==> config.mk <==
export PLATFORM = asap7
export DESIGN_NAME = data_mem_responder
export DESIGN_NICKNAME = d
export VERILOG_FILES = /design/src/rtl/data_mem_responder.sv
export SDC_FILE = /design/constraint.sdc
export NUM_CORES = 2
export LEC_CHECK = 0
export BUFFER_PORTS_ARGS = -buffer_cell BUFx2_ASAP7_75t_R
export CORE_MARGIN = 2
export CORE_UTILIZATION = 35
export CORNER = BC
export DETAILED_ROUTE_END_ITERATION = 8
export GPL_ROUTABILITY_DRIVEN = 0
export PLACE_DENSITY_LB_ADDON = 0.3
export SYNTH_ARGS = -nofsm -noshare
export SYNTH_HDL_FRONTEND = slang
export SYNTH_SLANG_ARGS = --single-unit
==> constraint.sdc <==
# times in ps, capacitances in fF
create_clock -name clk -period 515 [get_ports clk]
set_input_delay 103 -clock clk [delete_from_list [all_inputs] [get_ports clk]]
set_output_delay 103 -clock clk [all_outputs]
set_load 2 [all_outputs]
==> src/rtl/data_mem_responder.sv <==
// data_mem_responder: MEM-stage data-memory responder.
// One request in flight; performs a read/write on a 2^ADDR_W x 32-bit array
// and returns a one-cycle rsp_valid pulse with read (or echoed write) data.
// Optional macro DMEM_WAIT_EN compiles in a wait-state FSM that throttles
// the initiator through req_ready for WAIT_CYCLES cycles per access.
module data_mem_responder #(
    parameter int ADDR_W      = 6,
    parameter int WAIT_CYCLES = 2
) (
    input  logic              clk,
    input  logic              reset,
    input  logic              req_valid,
    output logic              req_ready,
    input  logic              req_we,
    input  logic [ADDR_W-1:0] req_addr,
    input  logic [31:0]       req_wdata,
    output logic              rsp_valid,
    output logic [31:0]       rsp_rdata
);

    localparam int DEPTH = 1 << ADDR_W;

    // WAIT_CYCLES must fit the 4-bit wait counter
    if (WAIT_CYCLES < 1 || WAIT_CYCLES > 15) begin : g_bad_wait
        $error("data_mem_responder: WAIT_CYCLES out of range 1..15");
    end

    logic [31:0]       mem [DEPTH];

    // Access performed on the coming edge, and the operands it uses
    logic              fire;
    logic              acc_we;
    logic [ADDR_W-1:0] acc_addr;
    logic [31:0]       acc_wdata;

`ifdef DMEM_WAIT_EN
    typedef enum logic {S_IDLE, S_WAIT} state_t;

    state_t            state, state_nxt;
    logic [3:0]        cnt, cnt_nxt;
    logic              lat_we;
    logic [ADDR_W-1:0] lat_addr;
    logic [31:0]       lat_wdata;

    // FSM state and wait counter
    always_ff @(posedge clk or negedge reset) begin
        if (!reset) begin
            state <= S_IDLE;
            cnt   <= 4'd0;
        end else begin
            state <= state_nxt;
            cnt   <= cnt_nxt;
        end
    end

    // Next state, counter and handshake; the access fires when the count expires
    always_comb begin
        state_nxt = state;
        cnt_nxt   = cnt;
        req_ready = 1'b0;
        fire      = 1'b0;
        case (state)
            S_IDLE: begin
                req_ready = 1'b1;
                if (req_valid) begin
                    state_nxt = S_WAIT;
                    cnt_nxt   = 4'(WAIT_CYCLES - 1);
                end
            end
            S_WAIT: begin
                if (cnt != 4'd0) begin
                    cnt_nxt = cnt - 4'd1;
                end else begin
                    fire      = 1'b1;
                    state_nxt = S_IDLE;
                end
            end
            default: state_nxt = S_IDLE;
        endcase
    end

    // Capture the request on acceptance so the initiator may move on
    always_ff @(posedge clk) begin
        if (req_valid && req_ready) begin
            lat_we    <= req_we;
            lat_addr  <= req_addr;
            lat_wdata <= req_wdata;
        end
    end

    assign acc_we    = lat_we;
    assign acc_addr  = lat_addr;
    assign acc_wdata = lat_wdata;
`else
    // Zero wait states: every presented request is accepted and performed at once.
    // Gating with reset keeps an edge during reset from committing a write.
    assign req_ready = 1'b1;
    assign fire      = req_valid & reset;
    assign acc_we    = req_we;
    assign acc_addr  = req_addr;
    assign acc_wdata = req_wdata;
`endif

    // Array write port; contents are intentionally not reset
    always_ff @(posedge clk) begin
        if (fire && acc_we) begin
            mem[acc_addr] <= acc_wdata;
        end
    end

    // Response pulse and held response data
    always_ff @(posedge clk or negedge reset) begin
        if (!reset) begin
            rsp_valid <= 1'b0;
            rsp_rdata <= 32'd0;
        end else begin
            rsp_valid <= fire;
            if (fire) begin
                rsp_rdata <= acc_we ? acc_wdata : mem[acc_addr];
            end
        end
    end

endmodule

==> asap7_excerpts/config.mk <==
# Some lines of asap7/config.mk
# A value set with ?= is a default, which the design's own settings replace.
export DONT_USE_CELLS          = *x1p*_ASAP7* *xp*_ASAP7*
export DONT_USE_CELLS          += SDF* ICG*
export IO_PLACER_H             ?= M4
export IO_PLACER_V             ?= M5
export PLACE_DENSITY ?= 0.60
export MIN_ROUTING_LAYER       ?= M2
export MIN_CLK_ROUTING_LAYER   ?= M4
export MAX_ROUTING_LAYER       ?= M7
==> asap7_excerpts/tech.lef <==
# Some lines of asap7/lef/asap7_tech_1x_201209.lef
LAYER M2
  TYPE ROUTING ;
  DIRECTION HORIZONTAL ;
  WIDTH 0.018 ;
  PITCH 0.045 0.036 ;
END M2
LAYER M3
  TYPE ROUTING ;
  DIRECTION VERTICAL ;
  PITCH 0.036 ;
  WIDTH 0.018 ;
END M3
LAYER M4
  TYPE ROUTING ;
  DIRECTION HORIZONTAL ;
  PITCH 0.048 ;
  WIDTH 0.024 ;
END M4
LAYER M5
  TYPE ROUTING ;
  DIRECTION VERTICAL ;
  PITCH 0.048 ;
  WIDTH 0.024 ;
END M5
LAYER M6
  TYPE ROUTING ;
  DIRECTION HORIZONTAL ;
  PITCH 0.064 ;
  WIDTH 0.032 ;
END M6
LAYER M7
  TYPE ROUTING ;
  DIRECTION VERTICAL ;
  PITCH 0.064 ;
  WIDTH 0.032 ;
  TYPE ROUTING ;
  DIRECTION VERTICAL ;
END M7
# Some lines of asap7/lef/asap7sc7p5t_28_R_1x_220121a.lef
SITE asap7sc7p5t
  CLASS CORE ;
  SIZE 0.054 BY 0.270 ;
END asap7sc7p5t
==> asap7_excerpts/setRC.tcl <==
# Some lines of asap7/setRC.tcl
# Resistance in kohm and capacitance in fF, per um of wire. Final timing uses extracted values instead.
set_layer_rc -layer M2 -resistance 4.62311E-02 -capacitance 1.84542E-01
set_layer_rc -layer M3 -resistance 3.63251E-02 -capacitance 1.53955E-01
set_layer_rc -layer M4 -resistance 2.03083E-02 -capacitance 1.89434E-01
set_layer_rc -layer M5 -resistance 1.93005E-02 -capacitance 1.71593E-01
set_layer_rc -layer M6 -resistance 1.18619E-02 -capacitance 1.76146E-01
set_layer_rc -layer M7 -resistance 1.25311E-02 -capacitance 1.47030E-01
set_wire_rc -signal -resistance 3.23151E-02 -capacitance 1.73323E-01
set_wire_rc -clock -resistance 5.13971E-02 -capacitance 1.44549E-01
==> asap7_excerpts/cells.lib <==
/* An excerpt, not the whole library; the values are those that the flow read. It holds, for a
   selection of cell families, the type with the most instances after synthesis. It also covers part
   of the worst setup path after synthesis. Some of that path's arcs have their delay table, in
   full. Of an arc's conditions, only those that set its delay on the path are kept. Units and
   nominal conditions, the same in each file, are given once. Everything else is left out. */
/* asap7/lib/NLDM/asap7sc7p5t_AO_RVT_FF_nldm_211120.lib.gz */
library (asap7sc7p5t_AO_RVT_FF_nldm_211120) {
  delay_model : table_lookup;
  capacitive_load_unit (1,ff);
  leakage_power_unit : "1pW";
  time_unit : "1ps";
  voltage_unit : "1V";
  nom_temperature : 0;
  nom_voltage : 0.77;
  operating_conditions (PVT_0P77V_0C) {
    process : 1;
    temperature : 0;
    voltage : 0.77;
  }
  cell (AO21x1_ASAP7_75t_R) {
    area : 0.08748;
    leakage_power () {
      value : 82.0151;
    }
    pin (Y) {
      direction : output;
      function : "(A1 * A2) + (B)";
      max_capacitance : 46.08;
    }
    pin (A1) {
      direction : input;
      capacitance : 0.620008;
      rise_capacitance : 0.620008;
      fall_capacitance : 0.611597;
    }
    pin (A2) {
      direction : input;
      capacitance : 0.634173;
      rise_capacitance : 0.634173;
      fall_capacitance : 0.634001;
    }
    pin (B) {
      direction : input;
      capacitance : 0.634463;
      rise_capacitance : 0.626818;
      fall_capacitance : 0.634463;
    }
  }
}
/* asap7/lib/NLDM/asap7sc7p5t_INVBUF_RVT_FF_nldm_220122.lib.gz */
library (asap7sc7p5t_INVBUF_RVT_FF_nldm_211120) {
  cell (BUFx2_ASAP7_75t_R) {
    area : 0.0729;
    leakage_power () {
      value : 86.9786;
    }
    pin (Y) {
      direction : output;
      function : "A";
      max_capacitance : 92.16;
    }
    pin (A) {
      direction : input;
      capacitance : 0.577042;
      rise_capacitance : 0.577042;
      fall_capacitance : 0.576706;
    }
  }
}
/* asap7/lib/NLDM/asap7sc7p5t_OA_RVT_FF_nldm_211120.lib.gz */
library (asap7sc7p5t_OA_RVT_FF_nldm_211120) {
  lu_table_template (delay_template_7x7_x1) {
    variable_1 : input_net_transition;
    variable_2 : total_output_net_capacitance;
  }
  cell (OA21x2_ASAP7_75t_R) {
    area : 0.10206;
    pin (Y) {
      direction : output;
      function : "(A1 * B) + (A2 * B)";
      max_capacitance : 92.16;
      timing () {
        related_pin : "B";
        timing_sense : positive_unate;
        timing_type : combinational;
        when : "(A1 * !A2)";
        cell_rise (delay_template_7x7_x1) {
          index_1 ("5, 10, 20, 40, 80, 160, 320");
          index_2 ("1.44, 2.88, 5.76, 11.52, 23.04, 46.08, 92.16");
          values ( \
            "16.2206, 18.7715, 23.1502, 31.1067, 46.4611, 76.8978, 137.659", \
            "17.1387, 19.688, 24.067, 32.0298, 47.3849, 77.8255, 138.587", \
            "18.9316, 21.4773, 25.8598, 33.8223, 49.1643, 79.6105, 140.368", \
            "21.713, 24.3251, 28.7729, 36.8195, 52.1936, 82.6403, 143.418", \
            "25.7161, 28.3808, 32.8934, 40.9589, 56.4464, 86.9932, 147.727", \
            "31.0501, 33.8855, 38.5195, 46.6284, 62.1785, 92.6434, 153.608", \
            "37.5161, 40.666, 45.6937, 54.1401, 69.7116, 100.244, 161.192" \
          );
        }
      }
    }
    pin (A1) {
      direction : input;
      capacitance : 0.618357;
      rise_capacitance : 0.61012;
      fall_capacitance : 0.618357;
    }
    pin (A2) {
      direction : input;
      capacitance : 0.64849;
      rise_capacitance : 0.64849;
      fall_capacitance : 0.648421;
    }
    pin (B) {
      direction : input;
      capacitance : 0.636321;
      rise_capacitance : 0.636321;
      fall_capacitance : 0.629252;
    }
  }
}
/* asap7/lib/NLDM/asap7sc7p5t_SIMPLE_RVT_FF_nldm_211120.lib.gz */
library (asap7sc7p5t_SIMPLE_RVT_FF_nldm_250407) {
  lu_table_template (delay_template_7x7) {
    variable_1 : input_net_transition;
    variable_2 : total_output_net_capacitance;
  }
  cell (NOR2x1_ASAP7_75t_R) {
    area : 0.08748;
    cell_leakage_power : 45.8729;
    leakage_power () {
      value : 45.8729;
    }
    pin (Y) {
      direction : output;
      function : "(!A * !B)";
      max_capacitance : 46.08;
    }
    pin (A) {
      direction : input;
      capacitance : 1.08944;
      rise_capacitance : 1.05275;
      fall_capacitance : 1.08944;
    }
    pin (B) {
      direction : input;
      capacitance : 1.10419;
      rise_capacitance : 1.10419;
      fall_capacitance : 1.10223;
    }
  }
  cell (OR3x1_ASAP7_75t_R) {
    area : 0.08748;
    pin (Y) {
      direction : output;
      function : "(A) + (B) + (C)";
      max_capacitance : 46.08;
      timing () {
        related_pin : "B";
        timing_sense : positive_unate;
        timing_type : combinational;
        cell_fall (delay_template_7x7) {
          index_1 ("5, 10, 20, 40, 80, 160, 320");
          index_2 ("0.72, 1.44, 2.88, 5.76, 11.52, 23.04, 46.08");
          values ( \
            "19.2169, 21.7814, 26.0397, 33.4254, 47.1044, 73.8192, 127.044", \
            "20.2748, 22.8326, 27.0857, 34.4821, 48.1633, 74.8882, 128.115", \
            "22.4748, 25.0305, 29.2927, 36.6892, 50.3726, 77.0935, 130.352", \
            "25.9875, 28.6273, 33.0291, 40.5594, 54.3197, 81.0686, 134.302", \
            "31.447, 34.216, 38.7115, 46.3394, 60.2711, 87.1582, 140.417", \
            "40.3625, 43.3191, 47.9924, 55.8124, 69.782, 96.7108, 150.181", \
            "54.7927, 58.0733, 63.2417, 71.4313, 85.6963, 112.686, 165.906" \
          );
        }
      }
    }
    pin (A) {
      direction : input;
      capacitance : 0.653695;
      rise_capacitance : 0.653695;
      fall_capacitance : 0.652467;
    }
    pin (B) {
      direction : input;
      capacitance : 0.613187;
      rise_capacitance : 0.60146;
      fall_capacitance : 0.613187;
    }
    pin (C) {
      direction : input;
      capacitance : 0.646268;
      rise_capacitance : 0.633163;
      fall_capacitance : 0.646268;
    }
  }
}
/* asap7/lib/NLDM/asap7sc7p5t_SEQ_RVT_FF_nldm_220123.lib */
library (asap7sc7p5t_SEQ_RVT_FF_nldm_220123) {
  cell (DFFHQNx1_ASAP7_75t_R) {
    area : 0.2916;
    leakage_power () {
      value : 150.698;
    }
    pin (QN) {
      direction : output;
      function : "IQN";
      max_capacitance : 46.08;
    }
    pin (CLK) {
      direction : input;
      capacitance : 0.52201;
      rise_capacitance : 0.517449;
      fall_capacitance : 0.52201;
    }
    pin (D) {
      direction : input;
      capacitance : 0.62135;
      rise_capacitance : 0.62135;
      fall_capacitance : 0.619256;
    }
    ff (IQN,IQNN) {
      clocked_on : "CLK";
      next_state : "!D";
    }
  }
}
**Use of the excerpt's cells after synthesis**

Instances and area:

| cell type | number | total area (um^2) |
|---|---|---|
| AO21x1 | 2313 | 202.341 |
| DFFHQNx1 | 2048 | 597.197 |
| NOR2x1 | 1934 | 169.186 |
| BUFx2 | 749 | 54.602 |
| OR3x1 | 232 | 20.295 |
| OA21x2 | 195 | 19.902 |
| other types (38) | 2365 | 269.540 |
| all cells | 9836 | 1333.064 |

**Worst setup path after synthesis, arc by arc**

No wires, ideal clock.

- Path kind: input-to-reg
- Arrival at the input port: 103.0 ps

Arc by arc:

| cell type | timing arc | edges | input slew (ps) | fanout | output load (fF) | cell delay (ps) |
|---|---|---|---|---|---|---|
| BUFx2 | A -> Y | rise -> rise | 0.0 | 9 | 5.54 | 17.4 |
| INVx1 | A -> Y | rise -> fall | 19.3 | 8 | 4.86 | 18.9 |
| OR3x1 | B -> Y | fall -> fall | 26.9 | 2 | 1.21 | 25.4 |
| BUFx2 | A -> Y | fall -> fall | 11.3 | 10 | 7.72 | 23.8 |
| OR4x1 | D -> Y | fall -> fall | 22.0 | 1 | 0.69 | 27.9 |
| BUFx3 | A -> Y | fall -> fall | 10.0 | 10 | 8.13 | 20.1 |
| BUFx3 | A -> Y | fall -> fall | 16.6 | 10 | 10.81 | 24.3 |
| NAND2x1 | B -> Y | fall -> rise | 20.9 | 1 | 0.64 | 9.9 |
| OA21x2 | B -> Y | rise -> rise | 12.7 | 1 | 0.62 | 16.2 |

- Data arrival time: 286.9 ps
- Required time: 499.9 ps
- Path slack: 213.1 ps

==> results.json <==
{
  "die_y_um": 65.7,
  "hold_class": "reg2reg",
  "globalRoutem2Util_pct": 27.4,
  "final_net_count": 9440,
  "drt_drc_violations_left": 0,
  "crit_path_end_kind": "flop",
  "cts-htree-levels": 3,
  "top_level_ports": 76,
  "hold_viol": 0,
  "dr_total_vias": 96300,
  "grt_use_m3_pct": 24.0,
  "synth-seq-cells": 2081,
  "ys.warnings.count": 1,
  "failed_checks": "slew limit",
  "asyncSetResetFlopFracSynth_pct": 1.59,
  "total_grt_overflow": 0,
  "detailedPlacementHpwl_mm": 27.8,
  "mostFrequentLayoutCell": "AO21x1_ASAP7_75t_R",
  "cts_repair_resized_insts": 0,
  "detailedRoute.firstIterationViolations": 2624,
  "clk_path_buf_depth": 3,
  "finalWorstSetupSlack_ps": 103,
  "clock_sink_count": 2081,
  "post_synth_fa_ha_maj_area_fraction_pct": 0,
  "timing.critical_path.from_type": "input port",
  "number_of_search_and_repair_iterations_in_the_first_detailed_routing_pass": 6,
  "dp_slack_ps": 40.7,
  "data_arrival_time_of_the_worst_path_ps": 488,
  "worst_skew_pair.late_latency_ps": 105,
  "synth_area_per_cell_um2": 0.136,
  "critical_path_class": "in2reg",
  "grt_start_max_net_pins": 70,
  "max_slew_margin_pct": -6.58,
  "synth_cells": 9836,
  "worst_pin_slew_ps": 341,
  "antennaDiodeCount": 0,
  "yosys.area_share.xor_xnor_pct": 0,
  "setup_violations": 0,
  "initial_core_util_pct": 35.3,
  "powerDensity_nw_per_um2": 11000,
  "placementRows": 227,
  "global_route.peak_usage_layer": "M2",
  "fillerInstances": 16600,
  "cts.repair_timing.setup_buffer_count": 0,
  "detail_route.wirelength_mm": 44.9,
  "maxSlewViolCount": 39,
  "synthSimpleGateAreaFrac_pct": 20.2,
  "synth_seq_area_share_pct": 45.7,
  "vias_in_the_first_global_route": 79600,
  "portBuffers": 74,
  "drtAntennaViolNets": 0,
  "clock_root_buffer": "BUFx16f_ASAP7_75t_R",
  "synth_top_flop_cell": "DFFHQNx1_ASAP7_75t_R",
  "totalNegativeSetupSlack_ps": 0,
  "cts_hold_buffers": 0,
  "cts_tree": "done",
  "fp.dieW_um": 65.7,
  "vdd.ir_drop.worst_mv": 5.12,
  "status": "complete, but fails checks",
  "count_of_max_cap_constraint_violations": 0,
  "most_frequent_cells_in_the_layout": "AO21x1_ASAP7_75t_R (2313), DFFHQNx1_ASAP7_75t_R (2048), NOR2x1_ASAP7_75t_R (1934)",
  "synth-compound-area-share_pct": 27.4,
  "cts_made_buffers": 107,
  "ff_latch_area_um2": 610,
  "die_outline_area_um2": 4320,
  "min_period_ps": 412,
  "wl_per_cell_um": 4.42,
  "fin_worst_skew_ps": 17.8,
  "main_combinational_cell_family_by_area_after_synthesis": "compound AO/OA/AOI/OAI gates",
  "avgViaCountPerCell": 9.46,
  "first_pass_grt_wire_length_mm": 60.0,
  "grt_util_m4_pct": 4.10,
  "max_freq_ghz": 2.43,
  "unrepaired_setup_endpoints_after_global_routing": "no",
  "drive_above_1_share_pct": 20.5,
  "grtUsageTotal_pct": 11.9,
  "multiInputGateArea_um2": 636,
  "required_ps": 591,
  "design.core.area_um2": 3780,
  "synthesis.area_um2": 1330,
  "area_growth_syn_to_layout_pct": 3.81,
  "netlist-cell-type-count": 44,
  "layout_worst_path_cycle_share_pct": 80.0,
  "clock_pin_slew_worst_setup_and_hold_paths_ps": 18,
  "critPathMaxFanout": 47,
  "power_leakage_nw": 868
}
==> worst max-delay path, cell delays in order <==
cell and delay, ps:
BUFx6f_ASAP7_75t_R 23, INVx6_ASAP7_75t_R 50, NAND2x2_ASAP7_75t_R 85, BUFx3_ASAP7_75t_R 48
OA22x2_ASAP7_75t_R 24, OA222x2_ASAP7_75t_R 25, AO21x1_ASAP7_75t_R 17, AND5x1_ASAP7_75t_R 29
AOI221x1_ASAP7_75t_R 13
==> logic make-up (layout without fill, tap and decap cells) <==
family                 Yosys count  count (layout)
AND/OR/NAND/NOR               3039            3039
AO/OA/AOI/OAI                 3522            3522
other                            1              34
buffers and inverters         1193             817
flip-flops                    2081            2081
==> Yosys cell counts, types with 2 or more instances <==
| library cell | instances | area [um^2] |
|---|---|---|
| AND2x2_ASAP7_75t_R | 370 | 32.4 |
| AND2x4_ASAP7_75t_R | 3 | 0.437 |
| AND3x1_ASAP7_75t_R | 57 | 4.99 |
| AND4x1_ASAP7_75t_R | 26 | 2.65 |
| AND5x1_ASAP7_75t_R | 17 | 1.98 |
| AO21x1_ASAP7_75t_R | 2313 | 202 |
| AO221x1_ASAP7_75t_R | 42 | 6.12 |
| AO222x2_ASAP7_75t_R | 12 | 2.10 |
| AO22x1_ASAP7_75t_R | 14 | 1.84 |
| AO32x1_ASAP7_75t_R | 15 | 1.75 |
| AO33x2_ASAP7_75t_R | 10 | 1.46 |
| AOI211x1_ASAP7_75t_R | 3 | 0.525 |
| AOI21x1_ASAP7_75t_R | 56 | 6.53 |
| AOI221x1_ASAP7_75t_R | 17 | 3.47 |
| AOI22x1_ASAP7_75t_R | 10 | 1.46 |
| BUFx12f_ASAP7_75t_R | 3 | 0.787 |
| BUFx2_ASAP7_75t_R | 749 | 54.6 |
| BUFx3_ASAP7_75t_R | 257 | 22.5 |
| BUFx4f_ASAP7_75t_R | 15 | 1.75 |
| BUFx6f_ASAP7_75t_R | 9 | 1.31 |
| DFFASRHQNx1_ASAP7_75t_R | 33 | 12.5 |
| DFFHQNx1_ASAP7_75t_R | 2048 | 597 |
| INVx1_ASAP7_75t_R | 156 | 6.82 |
| INVx2_ASAP7_75t_R | 3 | 0.175 |
| NAND2x1_ASAP7_75t_R | 274 | 24.0 |
| NAND2x2_ASAP7_75t_R | 9 | 1.31 |
| NOR2x1_ASAP7_75t_R | 1934 | 169 |
| NOR2x2_ASAP7_75t_R | 24 | 3.50 |
| OA211x2_ASAP7_75t_R | 172 | 20.1 |
| OA21x2_ASAP7_75t_R | 195 | 19.9 |
| OA222x2_ASAP7_75t_R | 89 | 15.6 |
| OA22x2_ASAP7_75t_R | 286 | 41.7 |
| OA33x2_ASAP7_75t_R | 37 | 5.39 |
| OAI21x1_ASAP7_75t_R | 45 | 5.25 |
| OAI22x1_ASAP7_75t_R | 205 | 29.9 |
| OR2x2_ASAP7_75t_R | 48 | 4.20 |
| OR3x1_ASAP7_75t_R | 232 | 20.3 |
| OR3x2_ASAP7_75t_R | 2 | 0.204 |
| OR4x1_ASAP7_75t_R | 29 | 2.96 |
| OR5x1_ASAP7_75t_R | 13 | 1.52 |
==> through the flow <==
stage / area (um^2) / instances / util [%] / power (W) / hold WS, ps
2_1_floorplan: 1330 / 9869 / - / 0.00919 / 43.3
4_1_cts: 1380 / 10200 / 36.6 / 0.0152 / 33.9
6_report: 1380 / 10200 / 36.6 / 0.0152 / 44.9
5_1_grt: 1380 / 10200 / 36.6 / 0.0155 / 43.1
3_5_place_dp: 1320 / 9972 / 34.9 / 0.00952 / 44.2
3_3_place_gp: 1320 / 9972 / 34.9 / 0.00951 / 44.4
==> state kept, by name, indices dropped and copies added, names as in the netlist <==
name and count:
rsp_rdata 32, mem 2048, rsp_valid 1
==> power by group <==
part	internal [W]	total, W	switching (W)
registers	0.00690	0.00732	0.000420
logic	0.00107	0.00202	0.000949
clock network	0.00352	0.00588	0.00236
==> final timing paths <==
| path | from | endpoint | slack, ps | cells after the start |
|---|---|---|---|---|
| min in group asynchronous | reset | rsp_rdata[3] | 50 | 2 |
| max in group asynchronous | reset | rsp_rdata[24] | 414 | 2 |
| setup / recovery | req_addr[1] | rsp_rdata[14] | 103 | 9 |
| hold / removal | mem[39][31] | mem[39][31] | 45 | 2 |
| setup reg to reg | mem[60][23] | rsp_rdata[23] | 292 | 7 |
| hold reg to reg | mem[39][31] | mem[39][31] | 45 | 2 |
==> per-layer routing <==
metal	wire (um)	up-vias
M1	-	32800
M4	6050	659
M6	41	14
M3	21300	7663
M7	29	-
M5	1130	30
M2	16400	55100
==> area by class of cell <==
cell class / count / area share (%)
Clock inverter: 41 / 0.381
Sequential cell: 2081 / 44.1
Clock buffer: 163 / 4.28
Timing Repair Buffer: 453 / 3.25
Tie cell: 34 / 0.107
Inverter: 160 / 0.520
Multi-Input combinational cell: 6561 / 46.0
Tap cell: 683 / 1.44
No activity file was read; power rests on OpenSTA's default activity.
